File: src/rtl/serial_deser.sv
// Serial-to-parallel frame receiver: start bit, WIDTH data bits, optional even parity, stop bit.
// Define SER_PARITY_EN to add the parity bit, the PAR state and the perr flag.
module serial_deser #(
   parameter int unsigned WIDTH = 8
) (
   input  logic             clk,
   input  logic             clrn,
   input  logic             sin,
   input  logic             sen,
   input  logic             dir,
   output logic [WIDTH-1:0] dout,
   output logic             dvalid,
   output logic             ferr,
   output logic             perr,
   output logic             busy
);

   localparam int unsigned CW = (WIDTH > 1) ? $clog2(WIDTH) : 1;
   localparam logic [CW-1:0] LAST = CW'(WIDTH - 1);

   localparam logic [1:0] IDLE = 2'd0;
   localparam logic [1:0] DATA = 2'd1;
`ifdef SER_PARITY_EN
   localparam logic [1:0] PAR  = 2'd2;
`endif
   localparam logic [1:0] STOP = 2'd3;

   logic [1:0]       state_q, state_d;
   logic [WIDTH-1:0] sreg_q, sreg_d;
   logic [CW-1:0]    cnt_q, cnt_d;
   logic             dir_q, dir_d;
   logic [WIDTH-1:0] dout_q, dout_d;
   logic             dvalid_q, dvalid_d;
   logic             ferr_q, ferr_d;
`ifdef SER_PARITY_EN
   logic             par_q, par_d;
   logic             perr_q, perr_d;
`endif

   always_comb begin
      state_d  = state_q;
      sreg_d   = sreg_q;
      cnt_d    = cnt_q;
      dir_d    = dir_q;
      dout_d   = dout_q;
      dvalid_d = 1'b0;
      ferr_d   = 1'b0;
`ifdef SER_PARITY_EN
      par_d    = par_q;
      perr_d   = 1'b0;
`endif
      if (sen) begin
         case (state_q)
            IDLE: begin
               if (!sin) begin
                  state_d = DATA;
                  cnt_d   = '0;
                  dir_d   = dir;
               end
            end
            DATA: begin
               // dir_q is frozen at the start bit, so a mid-frame dir change is ignored
               sreg_d = dir_q ? {sin, sreg_q[WIDTH-1:1]} : {sreg_q[WIDTH-2:0], sin};
               cnt_d  = cnt_q + CW'(1);
               if (cnt_q == LAST) begin
`ifdef SER_PARITY_EN
                  state_d = PAR;
`else
                  state_d = STOP;
`endif
               end
            end
`ifdef SER_PARITY_EN
            PAR: begin
               par_d   = sin;
               state_d = STOP;
            end
`endif
            STOP: begin
               state_d = IDLE;
               if (!sin) begin
                  ferr_d = 1'b1;
`ifdef SER_PARITY_EN
               end else if (^{sreg_q, par_q}) begin
                  perr_d = 1'b1;
`endif
               end else begin
                  dout_d   = sreg_q;
                  dvalid_d = 1'b1;
               end
            end
            default: state_d = IDLE;
         endcase
      end
   end

   always_ff @(posedge clk or negedge clrn) begin
      if (!clrn) begin
         state_q  <= IDLE;
         sreg_q   <= '0;
         cnt_q    <= '0;
         dir_q    <= 1'b0;
         dout_q   <= '0;
         dvalid_q <= 1'b0;
         ferr_q   <= 1'b0;
`ifdef SER_PARITY_EN
         par_q    <= 1'b0;
         perr_q   <= 1'b0;
`endif
      end else begin
         state_q  <= state_d;
         sreg_q   <= sreg_d;
         cnt_q    <= cnt_d;
         dir_q    <= dir_d;
         dout_q   <= dout_d;
         dvalid_q <= dvalid_d;
         ferr_q   <= ferr_d;
`ifdef SER_PARITY_EN
         par_q    <= par_d;
         perr_q   <= perr_d;
`endif
      end
   end

   assign dout   = dout_q;
   assign dvalid = dvalid_q;
   assign ferr   = ferr_q;
   assign busy   = (state_q != IDLE);
`ifdef SER_PARITY_EN
   assign perr   = perr_q;
`else
   assign perr   = 1'b0;
`endif

endmodule

File: config.mk
export PLATFORM = asap7
export DESIGN_NAME = serial_deser
export DESIGN_NICKNAME = d
export VERILOG_FILES = /design/src/rtl/serial_deser.sv
export SDC_FILE = /design/constraint.sdc
export NUM_CORES = 1
export LEC_CHECK = 0
export BUFFER_PORTS_ARGS = -buffer_cell BUFx2_ASAP7_75t_R
export CAP_MARGIN = 20
export CORE_AREA = 2 2 7.8 8
export CORNER = BC
export CTS_BUF_LIST = BUFx16f_ASAP7_75t_R
export DETAILED_ROUTE_END_ITERATION = 8
export DIE_AREA = 0 0 9.8 10
export PLACE_DENSITY = 0.77
export SETUP_SLACK_MARGIN = 40.0
export SLEW_MARGIN = 10
export SYNTH_ARGS = -nofsm -noshare
export SYNTH_HDL_FRONTEND = slang
export SYNTH_SLANG_ARGS = --single-unit
export TNS_END_PERCENT = 5
File: constraint.sdc
# times in ps, capacitances in fF
create_clock -name clk -period 179 [get_ports clk]
set_input_delay 35.8 -clock clk [delete_from_list [all_inputs] [get_ports clk]]
set_output_delay 35.8 -clock clk [all_outputs]
set_load 3 [all_outputs]
Word-level counts from Yosys, hierarchy flattened
Index checks and enable logic that the tools add are counted.

Output and inout port bits: 12. Bits in writable memories: 0. Input bits: 5. Latch bits: 0. Bits in registers: 24. Memory bits (read-only): 0. Memories: 0.

Bitwise logic cells: 1. $lt $le $gt $ge: 0. Multiply operators: 0. Shifts and indexed selects: 0. Reduce and logical (&&, ||, !) cells: 8. Multiplexer cells: 12. $add $sub $neg: 1. Equal/unequal tests: 5. Div/mod/pow operators: 0.

Operator list (number): AND reduction 3 bit (4); 2-to-1 mux 8 bit (1); 2-to-1 mux 1 bit (6); case mux 3 bit (2 select lines) (1); 2-to-1 mux 2 bit (2); != test 2 bit (second input constant) (2); case mux 2 bit (2 select lines) (1); nonzero test 2 bit (2); adder 3 x 1 -> 3 bit (second input constant) (1); == test 3 bit (second input constant) (1); 2-to-1 mux 3 bit (1); == test 2 x 1 -> 1 bit (second input constant) (1); == test 2 bit (second input constant) (1); logical NOT 2 bit (1); AND reduction 2 bit (1); inverter 1 bit (1).

Longest topological paths before layout
Gate-level depths: netlist of run 1.

Depth after elaboration: 3. Gate-level depth with buffers: 7. Depth with buffers taken out: 4.

Worst setup path before layout of run 1
OpenSTA, ideal clock, no wires.

Path type: register to register. From: reg state_q[1]. To: reg sreg_q[4]. Arrival time: 136.0 ps. Buffers on the path: 3. Cell stages (with the launch flop): 8. Path slack: 28.3 ps. Setup time: 14.6 ps. Clock period less this slack: 150.7 ps. Path through: DFFASRHQNx1 > BUFx6f > NAND2x2 > OR2x2 > BUFx6f > BUFx12f > NAND2x1 > OA21x2.

Cells in the longest elaborated chain, start to end: 2.

RTL lines: start: declaration (line 28) `logic [1:0] state_q, state_d;`; start signal: assignment (line 111) `state_q <= state_d;`; == test 2 x 1 -> 1 bit (line 53) `case (state_q)`; AND reduction 2 bit (no source line); end signal: assignment (line 112) `sreg_q <= sreg_d;`; end: declaration (line 29) `logic [WIDTH-1:0] sreg_q, sreg_d;`.

No other way between the ends. A chain may end at the register's enable or synchronous reset.

Final worst setup path of run 1
From: reg state_q[1]. To: out busy.

Cells in the longest elaborated chain, start to end: 1.

RTL lines: nonzero test 2 bit (line 128) `assign busy = (state_q != IDLE);`; end: declaration (line 15) `output logic busy`.

No other way between the ends.

==> results.json, run 1 <==
{
  "status": "finished clean",
  "ir_worst_vdd_v": 0.0250,
  "hp-class": "in2async",
  "period_needed_ps": 154,
  "required_ps": 143,
  "ys_seq_elements": 24,
  "fin_skew_ps": 1.91,
  "relSlewSlack_pct": 75.9,
  "fp.dieW_um": 9.80,
  "yosys_warnings": 1,
  "hpwlAfterDp_um": 214,
  "cp_cell_sequence": "NAND2x1 > BUFx3",
  "wl_per_cell_um": 1.37,
  "route.detailed.drc": 0,
  "r2r_end": "dout[4]",
  "die_h_um": 10,
  "maxSlewViolCount": 0,
  "power_switching_mw": 0.410,
  "dr.pass1.iters": 2,
  "layout.nets": 172,
  "utilization_pct": 67.9,
  "p_seq_share_pct": 37.0,
  "switching_share_pct": 35.3,
  "ys_types": 25,
  "start_util_pct": 56.8,
  "cap_violations": 0,
  "syn_area_per_cell_um2": 0.144,
  "area_growth_pct": 19.4,
  "seq_area_frac_synth_pct": 49.3,
  "clock_power_share_pct": 20.2,
  "syn-cell-area_um2": 18.4,
  "cts_buffers": 3,
  "io_buffers": 15,
  "path_clk_slew_ps": 9,
  "holdWs_ps": 17.5,
  "fin_ws_ps": 25.3,
  "grt_max_degree": 25,
  "cts_tree": "done",
  "power_mw": 1.16,
  "grt_pass1_wl_um": 480,
  "critPathMaxFanout": 5,
  "grt.total_usage_pct": 3.74,
  "ios": 17,
  "rows": 21,
  "clk_latency_ps": 30,
  "cpPeakStageDelay_ps": 57,
  "placed_area_um2": 20.8,
  "tightestPinTransition_ps": 77.3,
  "layout-drive-gt1-share_pct": 33.1,
  "internal_power_mw": 0.750,
  "leakage_nw": 11.0,
  "hold_viol_final": 0,
  "critPathSlowestCell": "DFFASRHQNx1",
  "design_area_um2": 22.0,
  "rsz0062_at_grt": "yes",
  "core_area_um2": 32.5,
  "hold_buffers": 0,
  "worstReg2RegStart": "state_q[1]",
  "gp_congestion": 0.478,
  "clockRootBuffer": "BUFx16f",
  "placed_cells": 203,
  "crit_type": "reg2out",
  "worst_ep_arrival_time_ps": 118,
  "m4_usage_pct": 1.14,
  "cp_num_buf_inv": 1,
  "fin_tns_setup_ps": 0,
  "worst_r2r_path_depth": 4,
  "drt-total-wl_um": 284,
  "drt_iter0_drc": 51,
  "cpLargestDelayFamily": "flip-flops",
  "h-tree-depth": 1,
  "finalCritPeriodShare_pct": 85.9,
  "vias": 1120,
  "dieArea_um2": 98.0,
  "setup_viol": 0,
  "reg2reg_setup_slack_ps": 26,
  "fmax_mhz": 6510,
  "cp-end-kind": "primary output",
  "final_cell_mix": "24 x DFFASRHQNx1, 24 x TIEHIx1, 23 x INVx1, 23 x OA21x2, 22 x NAND2x1",
  "grt.busiest_layer": "M2",
  "power_frac_comb_pct": 42.9,
  "cp-start-kind": "flop",
  "p_per_area_nw_per_um2": 52700,
  "grt_pass1_vias": 1055,
  "drtAntennaViolNets": 0,
  "preCtsSetupSlack_ps": 17.6,
  "clockBufferDepth": 2,
  "fin_cells": 208,
  "grt.m2_usage_pct": 7.93,
  "viasPerCell": 5.38,
  "postSynthCellCount": 128,
  "grt_util_m3_pct": 7.53,
  "overflow": 0,
  "fillers": 167,
  "antennaDiodeCount": 0,
  "cts_sinks": 24
}
[timing repair]
action / CTS / global route
setup buffers: 1 / 0
resized for setup: 4 / 1
pin swaps: 1 / 0
setup endpoints to repair: 20 / 23
[registers in the layout, summed over array words and instances (netlist names)]
name     cells
cnt_q        3
dir_q        1
dout         8
dvalid       1
ferr         1
sreg_q       8
state_q      2
[per-layer routing]
| metal | wire length, um | vias up | share of wire (%) |
|---|---|---|---|
| M7 | 0 | - | 0 |
| M1 | - | 447 | - |
| M4 | 18 | 13 | 6.3 |
| M2 | 112 | 614 | 39 |
| M3 | 144 | 46 | 51 |
| M6 | 0 | 0 | 0 |
| M5 | 8 | 0 | 2.8 |
[cells in the mapped netlist, drive strengths merged]
cell type	instances	area [um^2]
AND2	2	0.175
AND4	2	0.219
AO21	6	0.525
AOI21	2	0.233
AOI211	1	0.175
BUF	9	1.34
DFFASRHQN	24	9.10
INV	24	1.08
NAND2	23	2.07
NOR2	2	0.175
OA21	23	2.35
OAI21	2	0.233
OAI22	1	0.146
OR2	1	0.0875
OR3	1	0.131
OR4	3	0.321
TIEHI	1	0.0437
TIELO	1	0.0437
[how the worst max path moves through the flow]
| stage | from | end | slack (ps) | depth (start not counted) |
|---|---|---|---|---|
| 4_1_cts | state_q[1] | busy | 25 | 2 |
| 3_5_place_dp | state_q[1] | state_q[1] | 18 | 4 |
| 6_report | state_q[1] | busy | 25 | 2 |
| 5_1_grt | state_q[1] | busy | 21 | 2 |
| 3_3_place_gp | state_q[1] | state_q[1] | 20 | 4 |
| 2_1_floorplan | state_q[1] | sreg_q[4] | 28 | 7 |
[power groups by stage]
stage          Combinational (mW)  Clock [mW]  Sequential (mW)
4_1_cts                     0.501       0.236            0.430
5_1_grt                     0.521       0.244            0.436
3_3_place_gp                0.476           0            0.432
3_5_place_dp                0.485           0            0.435
2_1_floorplan               0.459           0            0.414
6_report                    0.498       0.234            0.429
[cell families (layout without fill, tap and decap cells)]
family | count (synthesis) | count (layout) | share of synthesized area (%)
compound gates | 35 | 35 | 19.8
buf+inv | 33 | 48 | 13.1
flops | 24 | 24 | 49.3
other cells | 2 | 25 | 0.474
simple gates | 34 | 34 | 17.2
[cell type report]
type | count | area (um^2) | share of cell area [%]
inverters | 24 | 1.08 | 4.90
multi-input cells | 69 | 6.93 | 31.4
tie cells | 25 | 1.09 | 4.96
repair buffers | 20 | 1.57 | 7.15
clock buffers | 3 | 0.962 | 4.37
well taps | 42 | 1.22 | 5.56
flip-flops and latches | 24 | 9.10 | 41.3
clock inverters | 1 | 0.0729 | 0.331
[worst register-to-register path: cells and delay by family, from the launching register on]
kind / cells / stage delay (ps)
buf+inv: 2 / 36
compound gates: 1 / 24
flops: 1 / 57
simple gates: 1 / 22
Note: power is estimated with default switching activity, not from simulation.
==> run 2, diff against run 1 <==
Settings changed: ABC_AREA set to 1, CORE_AREA 2 2 7.8 8 to 2 2 7.9 8.1, DIE_AREA 0 0 9.8 10 to 0 0 9.9 10.1, PLACE_DENSITY 0.77 to 0.76, SLEW_MARGIN 10 to unset.
==> results.json, run 2 <==
{
  "status": "finished clean",
  "worst_r2r_path_depth": 4,
  "ir_worst_vdd_v": 0.0192,
  "cp-end-kind": "primary output",
  "clk_latency_ps": 29,
  "switching_share_pct": 35.4,
  "final_cell_mix": "24 x INVx1, 24 x DFFASRHQNx1, 24 x TIEHIx1",
  "yosys_warnings": 1,
  "fillers": 176,
  "cap_violations": 0,
  "layout-drive-gt1-share_pct": 23.5,
  "layout.nets": 193,
  "synth_top_area_cell": "DFFASRHQNx1",
  "worstReg2RegStart": "state_q[0]",
  "multi_input_area_um2": 8.15,
  "synth_flop_cell": "DFFASRHQNx1",
  "area_growth_pct": 28.6,
  "grt_max_degree": 25,
  "hold_viol_final": 0,
  "required_ps": 143,
  "power_switching_mw": 0.253,
  "period_needed_ps": 152,
  "crit_type": "reg2out",
  "drt_iter0_drc": 33,
  "fp.dieW_um": 9.90,
  "cts_sinks": 24,
  "fin_ws_ps": 27.5,
  "ys_seq_elements": 24,
  "seq_area_um2": 9.10,
  "antennaDiodeCount": 0,
  "ios": 17,
  "vias": 1217,
  "start_util_pct": 54.2,
  "wl_per_cell_um": 1.35,
  "cts_buffers": 3,
  "crit_path_end": "busy",
  "h-tree-depth": 1,
  "drt-total-wl_um": 312,
  "leakage_nw": 11.8,
  "syn-cell-area_um2": 18.8,
  "die_h_um": 10.1,
  "hpwlAfterDp_um": 222,
  "synth_top_area_share_pct": 48.4,
  "drtAntennaViolNets": 0,
  "fin_skew_ps": 2.35,
  "async_reset_ff_share_pct": 100,
  "p_seq_share_pct": 35.9,
  "yosys-top-cells-count": "24 x DFFASRHQNx1, 24 x INVx1, 20 x NOR2x1",
  "preCtsSetupSlack_ps": 18.1,
  "dr.pass1.iters": 2,
  "setup_viol": 0,
  "cts_tree": "done",
  "r2r_end": "cnt_q[0]",
  "relSlewSlack_pct": 76.7,
  "finalCritPeriodShare_pct": 84.7,
  "fmax_mhz": 6600,
  "maxSlewViolCount": 0,
  "grt.total_usage_pct": 4.05,
  "hold_buffers": 0,
  "cp-start-kind": "flop",
  "power_frac_comb_pct": 31.5,
  "clockBufferDepth": 2,
  "clock_power_share_pct": 32.6,
  "worst_ep_arrival_time_ps": 116,
  "hp-class": "in2async",
  "internal_power_mw": 0.460,
  "clockRootBuffer": "BUFx16f",
  "viasPerCell": 5.27,
  "rsz0062_at_grt": "yes",
  "postSynthCellCount": 136,
  "grt_pass1_vias": 1138,
  "gp_congestion": 0.491,
  "rows": 22,
  "ys_types": 22,
  "netlist_top_cells_area": "DFFASRHQNx1 48%, NOR2x1 9.3%, AO21x1 8.9%, OAI21x1 8.1%, NAND2x1 7.0%",
  "holdWs_ps": 17.2,
  "core_area_um2": 34.6,
  "seq_area_frac_synth_pct": 48.4,
  "grt_pass1_wl_um": 530,
  "syn_area_per_cell_um2": 0.138,
  "io_buffers": 15,
  "reg2reg_setup_slack_ps": 29,
  "dieArea_um2": 100,
  "route.detailed.drc": 0,
  "tightestPinTransition_ps": 74.5,
  "critPathMaxFanout": 2,
  "overflow": 0,
  "cp-startpoint": "state_q[1]",
  "fin_tns_setup_ps": 0,
  "path_clk_slew_ps": 10,
  "p_per_area_nw_per_um2": 29500
}
## run 2: cell count changes after synthesis, moves of 2 or more
cell     change
NAND2x1      -7
NOR2x2       +2
BUFx12f      -2
OR4x1        -2
OA21x2      -22
AO21x1      +13
NOR2x1      +18
AND2x2       -2
OAI21x1     +11
## run 2: repair_timing
action / CTS / global route
setup endpoints to repair: 18 / 22
setup buffers: 11 / 0
resized for setup: 4 / 1
cloned: 2 / 0
pin swaps: 3 / 0
hold endpoints to repair: 0 / 0
## run 2: layout make-up
type / instances / share of cell area, %
clock buffers: 3 / 3.99
clock inverters: 1 / 0.302
inverters: 25 / 4.65
multi-input cells: 81 / 33.8
flip-flops and latches: 24 / 37.7
well taps: 44 / 5.31
tie cells: 25 / 4.53
repair buffers: 28 / 9.78
## run 2: power by group through the flow
stage          Clock, mW  Sequential (mW)  Combinational (mW)
5_1_grt            0.240            0.259               0.236
4_1_cts            0.235            0.256               0.224
3_3_place_gp           0            0.259               0.201
3_5_place_dp           0            0.260               0.204
2_1_floorplan          0            0.252               0.188
6_report           0.232            0.256               0.225
## run 2: stage by stage
stage / util (%) / instances / instance area, um^2 / power, mW
final: 69.7 / 231 / 24.1 / 0.713
after global routing: 69.7 / 231 / 24.1 / 0.735
after CTS: 69.5 / 231 / 24.1 / 0.715
after detailed placement: 62.5 / 214 / 21.7 / 0.465
after global placement: 62.5 / 214 / 21.7 / 0.460
after floorplan: - / 159 / 19.8 / 0.441
## run 2: how the worst min path moves through the flow
| stage | startpoint | to | slack (ps) | cells past startpoint |
|---|---|---|---|---|
| 4_1_cts | clrn | dout[5] | 19 | 1 |
| 2_1_floorplan | clrn | cnt_q[0] | 19 | 0 |
| 3_3_place_gp | dout[4] | dout[4] | 48 | 2 |
| 3_5_place_dp | dout[1] | dout[1] | 48 | 2 |
| 6_report | clrn | dout[5] | 17 | 1 |
| 5_1_grt | clrn | dout[5] | 18 | 1 |
## run 2: routing by layer
layer | wire length, um | part of all wire (%) | up-vias | global-route usage, %
M1 | - | - | 492 | -
M2 | 123 | 39 | 663 | 9.06
M3 | 154 | 49 | 54 | 8.09
M4 | 26 | 8.3 | 8 | 1.61
M5 | 8 | 2.6 | 0 | 0.919
M6 | 0 | 0 | 0 | 0
M7 | 0 | 0 | - | 0
## run 2: kinds of logic (layout without fill, tap and decap cells)
group | count (synthesis) | count (layout) | synth area share (%)
buffers and inverters | 31 | 57 | 9.55
AOI/OAI and AO/OA | 36 | 36 | 19.6
and+or+nand+nor | 43 | 45 | 22.0
other | 2 | 25 | 0.466
DFF | 24 | 24 | 48.4
## run 2: worst max-delay path: stages, from the launching register on
cell         delay (ps)
DFFASRHQNx1          43
BUFx3                19
NAND2x2               9
BUFx6f               15
==> run 3, diff against run 2 <==
Clock period 179 ps to 140 ps, I/O delays scaled along.
==> results.json, run 3 (synthesis results as in run 2) <==
{
  "status": "complete, but fails checks",
  "failed_checks": "negative setup slack",
  "worstReg2RegStart": "state_q[1]",
  "grt_pass1_vias": 1204,
  "setup_viol": 9,
  "worst_ep_arrival_time_ps": 117,
  "hold_viol_final": 0,
  "holdWs_ps": 9.59,
  "fin_skew_ps": 1.57,
  "viasPerCell": 5.22,
  "period_needed_ps": 145,
  "dieArea_um2": 100,
  "critPathMaxFanout": 3,
  "utilization_pct": 70.4,
  "power_frac_comb_pct": 32.6,
  "drt-total-wl_um": 301,
  "fmax_mhz": 6880,
  "cp-start-kind": "flop",
  "grt_max_degree": 25,
  "clockBufferDepth": 2,
  "path_depth": 3,
  "crit_type": "reg2out",
  "finalCritPeriodShare_pct": 104,
  "ir_worst_vdd_v": 0.0298,
  "rsz0062_at_grt": "yes",
  "m4_usage_pct": 1.65,
  "hpwlAfterDp_um": 233,
  "wl_m4_um": 24,
  "dr.pass1.iters": 2,
  "cap_violations": 0,
  "overflow": 0,
  "layout-drive-gt1-share_pct": 24.5,
  "final_cell_mix": "24 x INVx1, 24 x DFFASRHQNx1, 24 x TIEHIx1, 24 x BUFx3",
  "r2r_end": "cnt_q[1]",
  "path_clk_slew_ps": 9,
  "cpLargestDelayFamily": "flip-flops",
  "clockRootBuffer": "BUFx16f",
  "rows": 22,
  "fin_ws_ps": -5.40,
  "critPathSlowestCell": "DFFASRHQNx1",
  "h-tree-depth": 1,
  "drtAntennaViolNets": 0,
  "io_buffers": 15,
  "cpPeakStageDelay_ps": 42,
  "layout.nets": 194,
  "reg2reg_setup_slack_ps": -3,
  "p_per_area_nw_per_um2": 37700,
  "grt.m2_usage_pct": 8.78,
  "relSlewSlack_pct": 76.6,
  "cp_num_buf_inv": 2,
  "grt_util_m3_pct": 8.06,
  "cp_cell_sequence": "BUFx3 > NAND2x2 > BUFx6f",
  "wl_per_cell_um": 1.30,
  "m2_length_um": 118,
  "maxSlewViolCount": 0,
  "die_h_um": 10.1,
  "start_util_pct": 54.2,
  "grt_pass1_wl_um": 531,
  "preCtsSetupSlack_ps": -3.94,
  "switching_share_pct": 35.0,
  "p_seq_share_pct": 35.2,
  "hp-class": "in2async",
  "area_growth_pct": 29.8,
  "fillers": 191,
  "required_ps": 112,
  "cts_sinks": 24,
  "vias": 1212,
  "grt.busiest_layer": "M2",
  "fp.dieW_um": 9.90,
  "cts_buffers": 3,
  "power_switching_mw": 0.322,
  "ios": 17,
  "grt.total_usage_pct": 4.03,
  "cts_tree": "done",
  "worst_r2r_path_depth": 7,
  "core_area_um2": 34.6,
  "gp_congestion": 0.497,
  "antennaDiodeCount": 0,
  "drt_iter0_drc": 54,
  "hold_buffers": 0,
  "route.detailed.drc": 0,
  "tightestPinTransition_ps": 74.8,
  "clk_latency_ps": 29,
  "cp-end-kind": "primary output",
  "internal_power_mw": 0.597,
  "leakage_nw": 12.1,
  "wl_m3_um": 149,
  "clock_power_share_pct": 32.2
}
==> run 3: cell count changes in the layout (fill, tap and decap cells not counted), sizes merged <==
cell   before  now
NAND2      19   17
BUF        31   34
==> run 3: per-layer routing <==
layer  part of all wire, %  vias up
M4                     8.0        8
M6                       0        0
M7                       0        -
M2                      39      668
M5                     3.0        0
M1                       -      492
M3                      50       44
==> run 3: cell type report <==
class | instances | area, um^2 | area share [%]
Sequential cell | 24 | 9.10 | 37.3
Tie cell | 25 | 1.09 | 4.49
Tap cell | 44 | 1.28 | 5.26
Clock buffer | 3 | 0.962 | 3.95
Multi-Input combinational cell | 79 | 7.92 | 32.5
Clock inverter | 1 | 0.0729 | 0.299
Inverter | 25 | 1.12 | 4.61
Timing Repair Buffer | 31 | 2.83 | 11.6
==> run 3: metrics by stage <==
| step | setup TNS (ps) | power (mW) | std cells | area (um^2) |
|---|---|---|---|---|
| after floorplan | -144 | 0.564 | 159 | 19.8 |
| final | -20.4 | 0.919 | 232 | 24.4 |
| after global routing | -86.8 | 0.952 | 232 | 24.4 |
| after global placement | -3.30 | 0.608 | 223 | 22.6 |
| after detailed placement | -12.7 | 0.614 | 223 | 22.6 |
| after CTS | -9.65 | 0.924 | 232 | 24.4 |
==> run 3: worst register-to-register path, delay by kind of cell, from the launching register on <==
family | cells | stage delay (ps)
buffers and inverters | 4 | 57
AO/OA/AOI/OAI | 2 | 23
AND/OR/NAND/NOR | 1 | 8
flip-flops | 1 | 42
==> run 3: power by group through the flow <==
stage	Clock [mW]	Combinational (mW)	Sequential, mW
2_1_floorplan	0	0.241	0.323
3_5_place_dp	0	0.286	0.328
3_3_place_gp	0	0.281	0.327
6_report	0.296	0.300	0.323
4_1_cts	0.300	0.301	0.324
5_1_grt	0.309	0.316	0.327
==> run 3: worst max path at each step <==
stage	from	end
after floorplan	state_q[1]	sreg_q[0]
after global placement	state_q[1]	dout[6]
after detailed placement	state_q[1]	dout[6]
after CTS	state_q[0]	busy
after global routing	state_q[1]	busy
final	state_q[1]	busy
==> run 3: timing repair <==
action | in CTS | in global routing
resized for setup | 14 | 0
cloned | 0 | 0
pin swaps | 20 | 2
endpoints found under the setup margin | 35 | 35
setup buffers | 5 | 0
